`config.mk`:
```
export PLATFORM = asap7
export DESIGN_NAME = clmul_iter
export DESIGN_NICKNAME = d
export VERILOG_FILES = /design/src/rtl/ghash_pkg.sv /design/src/rtl/clmul_digit.sv /design/src/rtl/clmul_iter.sv
export SDC_FILE = /design/constraint.sdc
export NUM_CORES = 2
export LEC_CHECK = 0
export ABC_AREA = 1
export BUFFER_PORTS_ARGS = -buffer_cell BUFx4_ASAP7_75t_R
export CORE_MARGIN = 1
export CORE_UTILIZATION = 45
export CORNER = TC
export DETAILED_ROUTE_END_ITERATION = 7
export GPL_ROUTABILITY_DRIVEN = 1
export SLEW_MARGIN = 15
export SYNTH_ARGS = -nofsm -noshare
export SYNTH_HDL_FRONTEND = slang
export SYNTH_SLANG_ARGS = --single-unit
```
`constraint.sdc`:
```
# times in ps, capacitances in fF
create_clock -name clk -period 670 [get_ports clk]
set_input_delay 33.5 -clock clk [delete_from_list [all_inputs] [get_ports clk]]
set_output_delay 33.5 -clock clk [all_outputs]
set_load 2 [all_outputs]
```
`src/rtl/ghash_pkg.sv`:
```
// Shared GHASH datapath definitions: operand/product widths, multiplier FSM
// states and the field polynomial used by the reduction stage.
package ghash_pkg;

    localparam int GF_W   = 128;
    localparam int PROD_W = 256;

    // x^128 + x^7 + x^2 + x + 1, with the x^128 term implied
    localparam logic [GF_W-1:0] GF_POLY = 128'h87;

    typedef enum logic [1:0] {
        IDLE,
        RUN,
        DONE
    } state_t;

endpackage

```
`src/rtl/clmul_digit.sv`:
```
// Carry-less partial product of the shifted multiplicand and one digit of b.
// Pure combinational; the caller guarantees no needed bit moves past 254.
module clmul_digit
    import ghash_pkg::*;
#(
    parameter int DIGIT_W = 8
) (
    input  logic [PROD_W-2:0]  a_sh,
    input  logic [DIGIT_W-1:0] digit,
    output logic [PROD_W-2:0]  pp
);

    always_comb begin
        pp = '0;
        for (int j = 0; j < DIGIT_W; j++) begin
            if (digit[j]) begin
                pp = pp ^ (a_sh << j);
            end
        end
    end

endmodule

```
`src/rtl/clmul_iter.sv`:
```
// Iterative GF(2)[x] 128x128 carry-less multiplier, DIGIT_W bits of b per cycle.
// Define CLMUL_EARLY_EXIT_EN to finish as soon as the remaining b digits are zero.
module clmul_iter
    import ghash_pkg::*;
#(
    parameter int DIGIT_W = 8
) (
    input  logic              clk,
    input  logic              rst_n,
    input  logic              in_valid,
    output logic              in_ready,
    input  logic [GF_W-1:0]   a,
    input  logic [GF_W-1:0]   b,
    output logic              out_valid,
    input  logic              out_ready,
    output logic [PROD_W-1:0] product,
    output logic              busy
);

    localparam int K     = GF_W / DIGIT_W;
    localparam int AW    = PROD_W - 1;
    localparam int CNT_W = (K > 1) ? $clog2(K) : 1;

    state_t           state;
    logic [AW-1:0]    a_sh;
    logic [AW-1:0]    acc;
    logic [AW-1:0]    pp;
    logic [GF_W-1:0]  b_sh;
    logic [GF_W-1:0]  b_next;
    logic [CNT_W-1:0] cnt;
    logic             last;

    assign b_next  = b_sh >> DIGIT_W;
    assign product = {1'b0, acc};

`ifdef CLMUL_EARLY_EXIT_EN
    assign last = (cnt == CNT_W'(K - 1)) || (b_next == '0);
`else
    assign last = (cnt == CNT_W'(K - 1));
`endif

    clmul_digit #(
        .DIGIT_W(DIGIT_W)
    ) u_digit (
        .a_sh (a_sh),
        .digit(b_sh[DIGIT_W-1:0]),
        .pp   (pp)
    );

    always_ff @(posedge clk or negedge rst_n) begin
        if (!rst_n) begin
            state     <= IDLE;
            a_sh      <= '0;
            b_sh      <= '0;
            acc       <= '0;
            cnt       <= '0;
            in_ready  <= 1'b1;
            out_valid <= 1'b0;
            busy      <= 1'b0;
        end else begin
            unique case (state)
                IDLE: begin
                    if (in_valid) begin
                        a_sh     <= {{(AW - GF_W){1'b0}}, a};
                        b_sh     <= b;
                        acc      <= '0;
                        cnt      <= '0;
                        state    <= RUN;
                        in_ready <= 1'b0;
                        busy     <= 1'b1;
                    end
                end
                RUN: begin
                    acc  <= acc ^ pp;
                    a_sh <= a_sh << DIGIT_W;
                    b_sh <= b_next;
                    cnt  <= cnt + CNT_W'(1);
                    if (last) begin
                        state     <= DONE;
                        out_valid <= 1'b1;
                    end
                end
                DONE: begin
                    if (out_ready) begin
                        state     <= IDLE;
                        out_valid <= 1'b0;
                        busy      <= 1'b0;
                        in_ready  <= 1'b1;
                    end
                end
                default: begin
                    state <= IDLE;
                end
            endcase
        end
    end

endmodule

```
`asap7_excerpts/config.mk`:
```
# From asap7/config.mk (excerpt)
# A value set with ?= is a default, which the design's own settings replace.
export DONT_USE_CELLS          = *x1p*_ASAP7* *xp*_ASAP7*
export DONT_USE_CELLS          += SDF* ICG*
export IO_PLACER_H             ?= M4
export IO_PLACER_V             ?= M5
export PLACE_DENSITY ?= 0.60
export MIN_ROUTING_LAYER       ?= M2
export MIN_CLK_ROUTING_LAYER   ?= M4
export MAX_ROUTING_LAYER       ?= M7
```
`asap7_excerpts/tech.lef`:
```
# From asap7/lef/asap7_tech_1x_201209.lef (excerpt)
LAYER M1
  TYPE ROUTING ;
  DIRECTION VERTICAL ;
  PITCH 0.036 ;
  WIDTH 0.018 ;
END M1
LAYER M2
  TYPE ROUTING ;
  DIRECTION HORIZONTAL ;
  WIDTH 0.018 ;
  PITCH 0.045 0.036 ;
END M2
LAYER M3
  TYPE ROUTING ;
  DIRECTION VERTICAL ;
  PITCH 0.036 ;
  WIDTH 0.018 ;
END M3
LAYER M4
  TYPE ROUTING ;
  DIRECTION HORIZONTAL ;
  PITCH 0.048 ;
  WIDTH 0.024 ;
END M4
LAYER M5
  TYPE ROUTING ;
  DIRECTION VERTICAL ;
  PITCH 0.048 ;
  WIDTH 0.024 ;
END M5
LAYER M6
  TYPE ROUTING ;
  DIRECTION HORIZONTAL ;
  PITCH 0.064 ;
  WIDTH 0.032 ;
END M6
LAYER M7
  TYPE ROUTING ;
  DIRECTION VERTICAL ;
  PITCH 0.064 ;
  WIDTH 0.032 ;
  TYPE ROUTING ;
  DIRECTION VERTICAL ;
END M7
# From asap7/lef/asap7sc7p5t_28_R_1x_220121a.lef (excerpt)
SITE asap7sc7p5t
  CLASS CORE ;
  SIZE 0.054 BY 0.270 ;
END asap7sc7p5t
```
`asap7_excerpts/setRC.tcl`:
```
# From asap7/setRC.tcl (excerpt)
# kohm/um and fF/um, for estimates until the routed wires are extracted.
set_layer_rc -layer M2 -resistance 4.62311E-02 -capacitance 1.84542E-01
set_layer_rc -layer M3 -resistance 3.63251E-02 -capacitance 1.53955E-01
set_layer_rc -layer M4 -resistance 2.03083E-02 -capacitance 1.89434E-01
set_layer_rc -layer M5 -resistance 1.93005E-02 -capacitance 1.71593E-01
set_layer_rc -layer M6 -resistance 1.18619E-02 -capacitance 1.76146E-01
set_layer_rc -layer M7 -resistance 1.25311E-02 -capacitance 1.47030E-01
set_wire_rc -signal -resistance 3.23151E-02 -capacitance 1.73323E-01
set_wire_rc -clock -resistance 5.13971E-02 -capacitance 1.44549E-01
```
`asap7_excerpts/cells.lib`:
```
/* An excerpt, not the whole library; the values are those that the flow read. Cells: for some kinds
   of gate, the type with the most instances after synthesis. Some cells of the worst setup path
   after synthesis are included. Delay tables are given for some arcs of that path. Where several
   tables fit an arc's edges, the slowest sets its delay; tables that set no delay on this path are
   left out. Units and nominal conditions, the same in each file, are given once. Other cells,
   attributes and tables are omitted. */
/* asap7/lib/NLDM/asap7sc7p5t_INVBUF_RVT_TT_nldm_220122.lib.gz */
library (asap7sc7p5t_INVBUF_RVT_TT_nldm_211120) {
  delay_model : table_lookup;
  capacitive_load_unit (1,ff);
  leakage_power_unit : "1pW";
  time_unit : "1ps";
  voltage_unit : "1V";
  nom_temperature : 25;
  nom_voltage : 0.7;
  operating_conditions (PVT_0P7V_25C) {
    process : 1;
    temperature : 25;
    voltage : 0.7;
  }
  lu_table_template (delay_template_7x7_x1) {
    variable_1 : input_net_transition;
    variable_2 : total_output_net_capacitance;
  }
  cell (BUFx6f_ASAP7_75t_R) {
    area : 0.1458;
    pin (Y) {
      direction : output;
      function : "A";
      timing () {
        related_pin : "A";
        timing_sense : positive_unate;
        timing_type : combinational;
        cell_fall (delay_template_7x7_x1) {
          index_1 ("5, 10, 20, 40, 80, 160, 320");
          index_2 ("2.88, 5.76, 11.52, 23.04, 46.08, 92.16, 184.32");
          values ( \
            "15.8558, 18.1043, 21.8641, 28.5753, 41.4033, 66.7055, 117.228", \
            "17.6858, 19.9362, 23.7036, 30.4251, 43.2495, 68.5685, 119.083", \
            "21.2604, 23.4789, 27.2467, 33.9522, 46.7578, 72.028, 122.543", \
            "27.2737, 29.6023, 33.501, 40.2615, 53.0502, 78.4474, 128.971", \
            "35.5785, 38.1133, 42.1747, 49.1103, 61.9839, 87.2891, 137.748", \
            "46.8189, 49.6562, 54.0969, 61.3466, 74.2953, 99.6163, 150.213", \
            "62.2754, 65.5446, 70.569, 78.3292, 91.6669, 116.761, 167" \
          );
        }
      }
    }
    pin (A) {
      direction : input;
      capacitance : 1.20287;
      rise_capacitance : 1.20169;
      fall_capacitance : 1.20287;
    }
  }
  cell (INVx1_ASAP7_75t_R) {
    area : 0.04374;
    leakage_power () {
      value : 51.1588;
    }
    pin (Y) {
      direction : output;
      function : "!A";
    }
    pin (A) {
      direction : input;
      capacitance : 0.619928;
      rise_capacitance : 0.619928;
      fall_capacitance : 0.619647;
    }
  }
}
/* asap7/lib/NLDM/asap7sc7p5t_SEQ_RVT_TT_nldm_220123.lib */
library (asap7sc7p5t_SEQ_RVT_TT_nldm_220123) {
  lu_table_template (delay_template_7x7) {
    variable_1 : input_net_transition;
    variable_2 : total_output_net_capacitance;
  }
  cell (DFFASRHQNx1_ASAP7_75t_R) {
    area : 0.37908;
    leakage_power () {
      value : 288.555;
    }
    pin (QN) {
      direction : output;
      function : "IQN";
      timing () {
        related_pin : "CLK";
        timing_sense : non_unate;
        timing_type : rising_edge;
        cell_fall (delay_template_7x7) {
          index_1 ("5, 10, 20, 40, 80, 160, 320");
          index_2 ("0.72, 1.44, 2.88, 5.76, 11.52, 23.04, 46.08");
          values ( \
            "52.3163, 58.133, 67.2161, 80.6453, 102.26, 141.037, 216.121", \
            "54.0278, 59.8579, 68.9454, 82.3745, 103.994, 142.767, 217.848", \
            "57.3852, 63.2169, 72.3062, 85.7377, 107.359, 146.133, 221.215", \
            "63.0432, 68.8819, 77.9739, 91.4094, 113.046, 151.79, 226.828", \
            "71.2421, 77.1001, 86.1947, 99.6339, 121.274, 160.028, 235.072", \
            "82.509, 88.3227, 97.4044, 110.844, 132.466, 171.227, 246.26", \
            "97.6352, 103.419, 112.47, 125.896, 147.549, 186.348, 261.403" \
          );
        }
      }
    }
    pin (CLK) {
      direction : input;
      capacitance : 0.462899;
      rise_capacitance : 0.462899;
      fall_capacitance : 0.461096;
    }
    pin (D) {
      direction : input;
      capacitance : 0.561679;
      rise_capacitance : 0.561679;
      fall_capacitance : 0.558755;
    }
    pin (RESETN) {
      direction : input;
      capacitance : 0.73979;
      rise_capacitance : 0.73979;
      fall_capacitance : 0.737324;
    }
    pin (SETN) {
      direction : input;
      capacitance : 1.07945;
      rise_capacitance : 1.07724;
      fall_capacitance : 1.07945;
    }
    ff (IQN,IQNN) {
      clear : "!SETN";
      clocked_on : "CLK";
      next_state : "!D";
      preset : "!RESETN";
    }
  }
}
/* asap7/lib/NLDM/asap7sc7p5t_SIMPLE_RVT_TT_nldm_211120.lib.gz */
library (asap7sc7p5t_SIMPLE_RVT_TT_nldm_211120) {
  lu_table_template (delay_template_7x7_x1) {
    variable_1 : input_net_transition;
    variable_2 : total_output_net_capacitance;
  }
  cell (NOR2x1_ASAP7_75t_R) {
    area : 0.08748;
    leakage_power () {
      value : 82.0628;
    }
    pin (Y) {
      direction : output;
      function : "(!A * !B)";
    }
    pin (A) {
      direction : input;
      capacitance : 1.00136;
      rise_capacitance : 0.963743;
      fall_capacitance : 1.00136;
    }
    pin (B) {
      direction : input;
      capacitance : 1.01718;
      rise_capacitance : 1.01718;
      fall_capacitance : 1.01471;
    }
  }
  cell (XNOR2x1_ASAP7_75t_R) {
    area : 0.17496;
    pin (Y) {
      direction : output;
      function : "(A * B) + (!A * !B)";
      timing () {
        related_pin : "A";
        timing_sense : positive_unate;
        timing_type : combinational;
        when : "B";
        cell_rise (delay_template_7x7_x1) {
          index_1 ("5, 10, 20, 40, 80, 160, 320");
          index_2 ("0.72, 1.44, 2.88, 5.76, 11.52, 23.04, 46.08");
          values ( \
            "19.0603, 21.209, 24.6376, 30.8476, 42.3393, 65.1554, 110.618", \
            "20.4798, 22.534, 26.0414, 32.3252, 43.9399, 66.631, 112.083", \
            "23.5753, 25.6192, 29.1677, 35.3686, 47.0106, 69.8118, 115.266", \
            "28.7281, 30.9303, 34.5007, 40.7418, 52.4325, 75.2284, 120.682", \
            "35.9448, 38.1069, 41.7571, 48.1008, 59.8694, 82.8203, 128.34", \
            "45.5721, 47.9227, 51.7374, 58.2153, 69.983, 92.8943, 138.628", \
            "58.1192, 60.9703, 65.2918, 71.896, 83.8689, 106.703, 152.19" \
          );
        }
      }
    }
    pin (A) {
      direction : input;
      capacitance : 1.51956;
      rise_capacitance : 1.48636;
      fall_capacitance : 1.51956;
    }
    pin (B) {
      direction : input;
      capacitance : 1.51635;
      rise_capacitance : 1.50544;
      fall_capacitance : 1.51635;
    }
  }
  cell (XOR2x2_ASAP7_75t_R) {
    area : 0.16038;
    leakage_power () {
      value : 239.295;
    }
    pin (Y) {
      direction : output;
      function : "(A * !B) + (!A * B)";
    }
    pin (A) {
      direction : input;
      capacitance : 0.920837;
      rise_capacitance : 0.839147;
      fall_capacitance : 0.920837;
    }
    pin (B) {
      direction : input;
      capacitance : 0.972031;
      rise_capacitance : 0.972031;
      fall_capacitance : 0.964337;
    }
  }
}
```
# Yosys cells after proc, flatten, opt, wreduce, memory -nomap -nowiden
# Index checks and enable logic that the tools add are counted.
[totals]
elab_cells = 59
output_inout_bits = 259
regBits = 647
input_bits = 260
[op_classes]
n_bitwise = 8
n_eq_ne = 6
n_reduce_logical = 8
n_mux = 28
addsub = 1
[ops]
columns = ["operator", "count"]
rows = [
  ["2-to-1 mux 255 bit", 10],
  ["XOR 255 bit", 8],
  ["one-hot mux 255 bit (2 select lines)", 2],
  ["one-hot mux 128 bit (2 select lines)", 1],
  ["2-to-1 mux 128 bit", 1],
  ["AND reduction 3 bit", 3],
  ["one-hot mux 4 bit (2 select lines)", 1],
  ["2-to-1 mux 2 bit", 3],
  ["inequality test 2 bit, second input constant", 3],
  ["one-hot mux 1 bit (2 select lines)", 3],
  ["one-hot mux 2 bit (3 select lines)", 1],
  ["nonzero test 2 bit", 3],
  ["2-to-1 mux 1 bit", 5],
  ["adder 4 x 1 -> 4 bit, second input constant", 1],
  ["== test 4 bit, second input constant", 1],
  ["2-to-1 mux 4 bit", 1],
  ["== test 2 x 1 -> 1 bit, second input constant", 1],
  ["== test 2 bit, second input constant", 1],
  ["zero test 2 bit", 1],
  ["AND reduction 2 bit", 1],
]

# Longest topological paths before layout
[logic_depth]
ltp_word = 17
ltp_mapped = 9
ltp_nobuf = 7

# Hierarchy
# A second synthesis with hierarchy kept.
[unflattened]
cells_unflattened = 7806
hier_area_um2 = 1086.356
[modules_own_cells]
columns = ["module", "n_inst", "area_each_um2", "cells_each"]
rows = [
  ["clmul_digit", 1, 549.710, 4245],
  ["clmul_iter", 1, 536.646, 3561],
]

# Least setup slack after synthesis
# No wires, ideal clock.
[synth_path]
path_type = "register -> register"
start = "register b_sh[2]"
end = "register acc[5]"
t_required_ps = 642.8
arrival_ps = 259.5
stages_incl_launch_ff = 10
synth_period_minus_slack_ps = 286.7
path_buffers = 4
setup_ps = 27.2
slack_ps = 383.3
cell_sequence = "DFFASRHQNx1 > BUFx6f > BUFx12f > BUFx6f > BUFx4f > NOR2x1 > XNOR2x1 > XOR2x2 > AO21x1 > OAI22x1"
[synth_between]
elab_chain_cells = 13
[synth_lines]
columns = ["element", "line", "source"]
rows = [
  ["from (decl)", "clmul_iter.sv:28", "logic [GF_W-1:0] b_sh;"],
  ["from (signal assigned)", "clmul_iter.sv:76", "b_sh <= b_next;"],
  ["2-to-1 mux 255 bit (*)", "clmul_digit.sv:16", "if (digit[j]) begin"],
  ["XOR 255 bit", "clmul_digit.sv:17", "pp = pp ^ (a_sh << j);"],
  ["2-to-1 mux 255 bit (*)", "clmul_digit.sv:16", ""],
  ["XOR 255 bit", "clmul_digit.sv:17", ""],
  ["2-to-1 mux 255 bit (*)", "clmul_digit.sv:16", ""],
  ["XOR 255 bit", "clmul_digit.sv:17", ""],
  ["2-to-1 mux 255 bit (*)", "clmul_digit.sv:16", ""],
  ["XOR 255 bit", "clmul_digit.sv:17", ""],
  ["2-to-1 mux 255 bit (*)", "clmul_digit.sv:16", ""],
  ["XOR 255 bit", "clmul_digit.sv:17", ""],
  ["2-to-1 mux 255 bit (*)", "clmul_digit.sv:16", ""],
  ["XOR 255 bit (*)", "clmul_iter.sv:74", "acc <= acc ^ pp;"],
  ["one-hot mux 255 bit (2 select lines) (*)", "clmul_iter.sv:61", "unique case (state)"],
  ["to (signal assigned)", "clmul_iter.sv:74", ""],
  ["to (decl)", "clmul_iter.sv:26", "logic [AW-1:0] acc;"],
]
# Mark *: on every way between the ends. The rest lies on a longest branch, timed or not.
# A chain may end at the register's enable or synchronous reset.

# Worst setup path after layout
[layout_path]
start = "register state[1]"
end = "register b_sh[5]"
[layout_between]
elab_chain_cells = 3
elab_cells_between_ends = 6
[layout_lines]
columns = ["element", "line", "source"]
rows = [
  ["from (decl)", "clmul_iter.sv:24", "state_t state;"],
  ["from (signal assigned)", "clmul_iter.sv:52", "state <= IDLE;"],
  ["from (signal assigned)", "clmul_iter.sv:68", "state <= RUN;"],
  ["from (signal assigned)", "clmul_iter.sv:79", "state <= DONE;"],
  ["== test 2 x 1 -> 1 bit / zero test 2 bit (equally long branches)", "clmul_iter.sv:61", ""],
  ["nonzero test 2 bit (no source line) / inequality test 2 bit (equally long branches)", "--", ""],
  ["AND reduction 2 bit (no source line)", "--", ""],
]
# Several ways; a longest one is shown, not always the timed one.

# Use of the excerpt's cells after synthesis
[synth_cells_by_type]
columns = ["lib_cell", "count", "total_area_um2"]
rows = [
  ["NOR2x1", 1985, 173.648],
  ["XOR2x2", 1215, 194.862],
  ["INVx1", 828, 36.217],
  ["DFFASRHQNx1", 647, 245.265],
  ["BUFx6f", 25, 3.645],
  ["XNOR2x1", 1, 0.175],
  ["other types (24)", 2885, 329.450],
  ["all cells", 7586, 983.261],
]

# Cell delays on the worst setup path before layout
# No wires, ideal clock.
[synth_launch]
path_type = "register -> register"
launch_clk_at_ps = 0.0
[synth_arcs]
columns = ["lib_cell", "arc", "edges", "input_transition_ps", "fanout", "output_load_fF", "arc_delay_ps"]
rows = [
  ["DFFASRHQNx1", "CLK -> QN", "rise -> fall", 0.0, 1, 1.20, 54.5],
  ["BUFx6f", "A -> Y", "fall -> fall", 25.6, 3, 5.89, 25.3],
  ["BUFx12f", "A -> Y", "fall -> fall", 11.8, 10, 10.83, 20.8],
  ["BUFx6f", "A -> Y", "fall -> fall", 11.8, 10, 11.08, 24.1],
  ["BUFx4f", "A -> Y", "fall -> fall", 17.2, 10, 10.15, 28.9],
  ["NOR2x1", "B -> Y", "fall -> rise", 21.6, 1, 1.49, 16.4],
  ["XNOR2x1", "A -> Y", "rise -> rise", 20.8, 1, 0.84, 24.1],
  ["XOR2x2", "A -> Y", "rise -> fall", 18.5, 2, 1.56, 30.3],
  ["AO21x1", "A1 -> Y", "fall -> fall", 12.3, 1, 1.07, 23.4],
  ["OAI22x1", "A1 -> Y", "fall -> rise", 13.5, 1, 0.56, 11.7],
]
[synth_capture]
arrival_ps = 259.5
t_required_ps = 642.8
slack_ps = 383.3

==> metrics.txt <==
RSZ-0062 raised after global routing=no; Fillers=11400; grt M2 use=0.292; final setup fails=0; GPL Wtd Cong=0.560; Reg area=245 µm²; ys flop type=DFFASRHQNx1; area share of the largest cell type after synthesis=0.249; synthesis-to-finish area growth=13.8%; peak supply drop=4070 µV; via-per-instance ratio=7.20; area of the multi-input gates=641 µm²; max_cap viols=0; GRT Residual Overflow=0; Syn Inst Count=7586; critical path launch point type=flip-flop; Setup Buffers After CTS=0; relative slew slack=0.0223; Core ar.=2170 µm²; most frequent cell after synthesis=NOR2x1; cell taking the most area after synthesis=DFFASRHQNx1; Crit Path Class=reg -> reg; Leak Pwr=902 nW; vias after detailed routing=68600; required time of the critical path=743 ps; top area cells in the synthesized netlist=DFFASRHQNx1 (25%), XOR2x2 (20%), NOR2x1 (18%); Port Buf Inserts=517; worst hold path class=in -> reg; Detail Placement HPWL=16.6 mm; Root Driver=BUFx16f; CTS tree=done; M4 Use GR=0.0275; Crit Path Max Fanout=120; fmax=2.06 GHz; final wirelength=24.8 mm; crit path DAT=558 ps; Cell Area, Synth=983 µm²; n_diodes=0; Yosys warnings=1; element type at the critical path end=flip-flop; Setup WS post-layout=185 ps; final hold slack=19.1 ps; Die Footprint=2380 µm²; final period demand of the worst path=485 ps; largest net degree at the start of global routing=130; CTS HTree Levels=2; sequential fraction of the synthesis area=0.249; final core occ=0.516; Initial Util=0.453; asr flop ratio synth=1.00; GRT busiest layer=M2; status=finished clean; final number of hold-violating endpoints=0; r2r setup slk=185 ps; Final ANT Viol Nets=0; Post-layout nets=9321; syn avg cell area=0.130 µm²; placed inst area=1030 µm²; die span in y=48.7 µm; setup TNS=0 ps; Clock Pin Slew Worst Setup and Hold Paths=17 ps; Tcrit/Tclk final=0.724; CTS buffer count=44; drt wl/cell=2.60 µm; dpl ws=225 ps; Clock Tree Buf Depth=3; cell area power density=9750 nW/µm²; final slew viol count=0; IO Count=519; number of global-route vias before repair=63700; fraction of final layout cells sized beyond drive strength 1=0.355; DRT iter0 DRCs=1377; row count=172; Clock Latency Late Sink=97 ps; 1st-pass router iterations=5; M3 GRT Util=0.259; total track usage=0.123; Yosys reg bits=647; # DRC=0; design area=1120 µm²; Final Skew=10.4 ps; TritonCTS Sinks=647; first-pass GRT wire length=36.9 mm; Synth top cells by count=NOR2x1 (1985), XOR2x2 (1215), INVx1 (828); Netlist cell types=30; Die X=48.7 µm; Slew @ Worst Pin=313 ps
registers in the layout, summed over array words and instances, names as in the netlist:
register,flops
in_ready,1
a_sh,255
cnt,4
acc,255
out_valid,1
state,2
busy,1
b_sh,128
worst max-delay path, stage by stage, from the launching register on:
cell	delay (ps)
DFFASRHQNx1	108
INVx1	45
AO21x2	77
BUFx6f	66
AO221x1	56
BUFx2	23
cell usage in the layout (no fill, tap or decap), types with 18 or more instances in the layout:
cell type and count:
DFFASRHQNx1 647, AO32x1 126, AND2x2 249, AO221x1 239, TIEHIx1 647, AO22x1 18, XOR2x1 338, BUFx2 821
NAND2x1 282, AND3x1 242, BUFx4 516, XNOR2x2 207, INVx1 827, XOR2x2 1215, BUFx3 69, NOR2x1 1985
BUFx6f 39, BUFx24 44, BUFx10 18, OAI21x1 498
worst paths after layout:
kind | start | to | cells past startpoint
hold / removal | b[56] | b_sh[56] | 5
setup / recovery | state[1] | b_sh[5] | 5
max in group asynchronous | rst_n | b_sh[75] | 6
hold reg to reg | a_sh[254] | a_sh[254] | 1
setup reg to reg | state[1] | b_sh[5] | 5
min in group asynchronous | rst_n | acc[66] | 5
through the flow:
step	total power, W	cells
3_5_place_dp	0.00932	8622
2_1_floorplan	0.00850	8232
3_3_place_gp	0.00925	8621
5_1_grt	0.0113	9527
4_1_cts	0.0109	9523
6_report	0.0109	9527
routing by layer:
layer / routed length (µm) / part of all wire / up-vias
M7: 0 / 0 / -
M6: 0 / 0 / 2
M5: 606 / 0.024 / 2
M4: 2480 / 0.10 / 445
M3: 12400 / 0.50 / 4054
M2: 9260 / 0.37 / 39100
M1: - / - / 25000
power by group:
group          switching [W]  total (W)  internal [W]
clock network       0.000507    0.00124      0.000733
registers           0.000704    0.00225       0.00154
logic                0.00389    0.00742       0.00353
final cells by class:
cell class / instances / share of cell area
clock buffers: 59 / 0.0190
clock inverters: 22 / 0.00330
inverters: 832 / 0.0326
multi-input cells: 5422 / 0.573
flip-flops and latches: 647 / 0.219
well taps: 431 / 0.0112
tie cells: 648 / 0.0253
repair buffers: 1466 / 0.116
cell families (layout without fill, tap and decap cells):
| kind of cell | count (synthesis) | after routing | share of synthesized area |
|---|---|---|---|
| AO/OA/AOI/OAI | 902 | 902 | 0.114 |
| XOR/XNOR | 1761 | 1761 | 0.292 |
| buffers and inverters | 1515 | 2379 | 0.0984 |
| flip-flops | 647 | 647 | 0.249 |
| other | 2 | 648 | 0.0000890 |
| AND/OR/NAND/NOR | 2759 | 2759 | 0.245 |
what timing repair did:
item / 4_1_cts / 5_1_grt
hold buffers: 820 / 1
endpoints found under the hold margin: 362 / 1
endpoints found under the setup margin: 0 / 0
No activity file was read; power rests on OpenSTA's default activity.
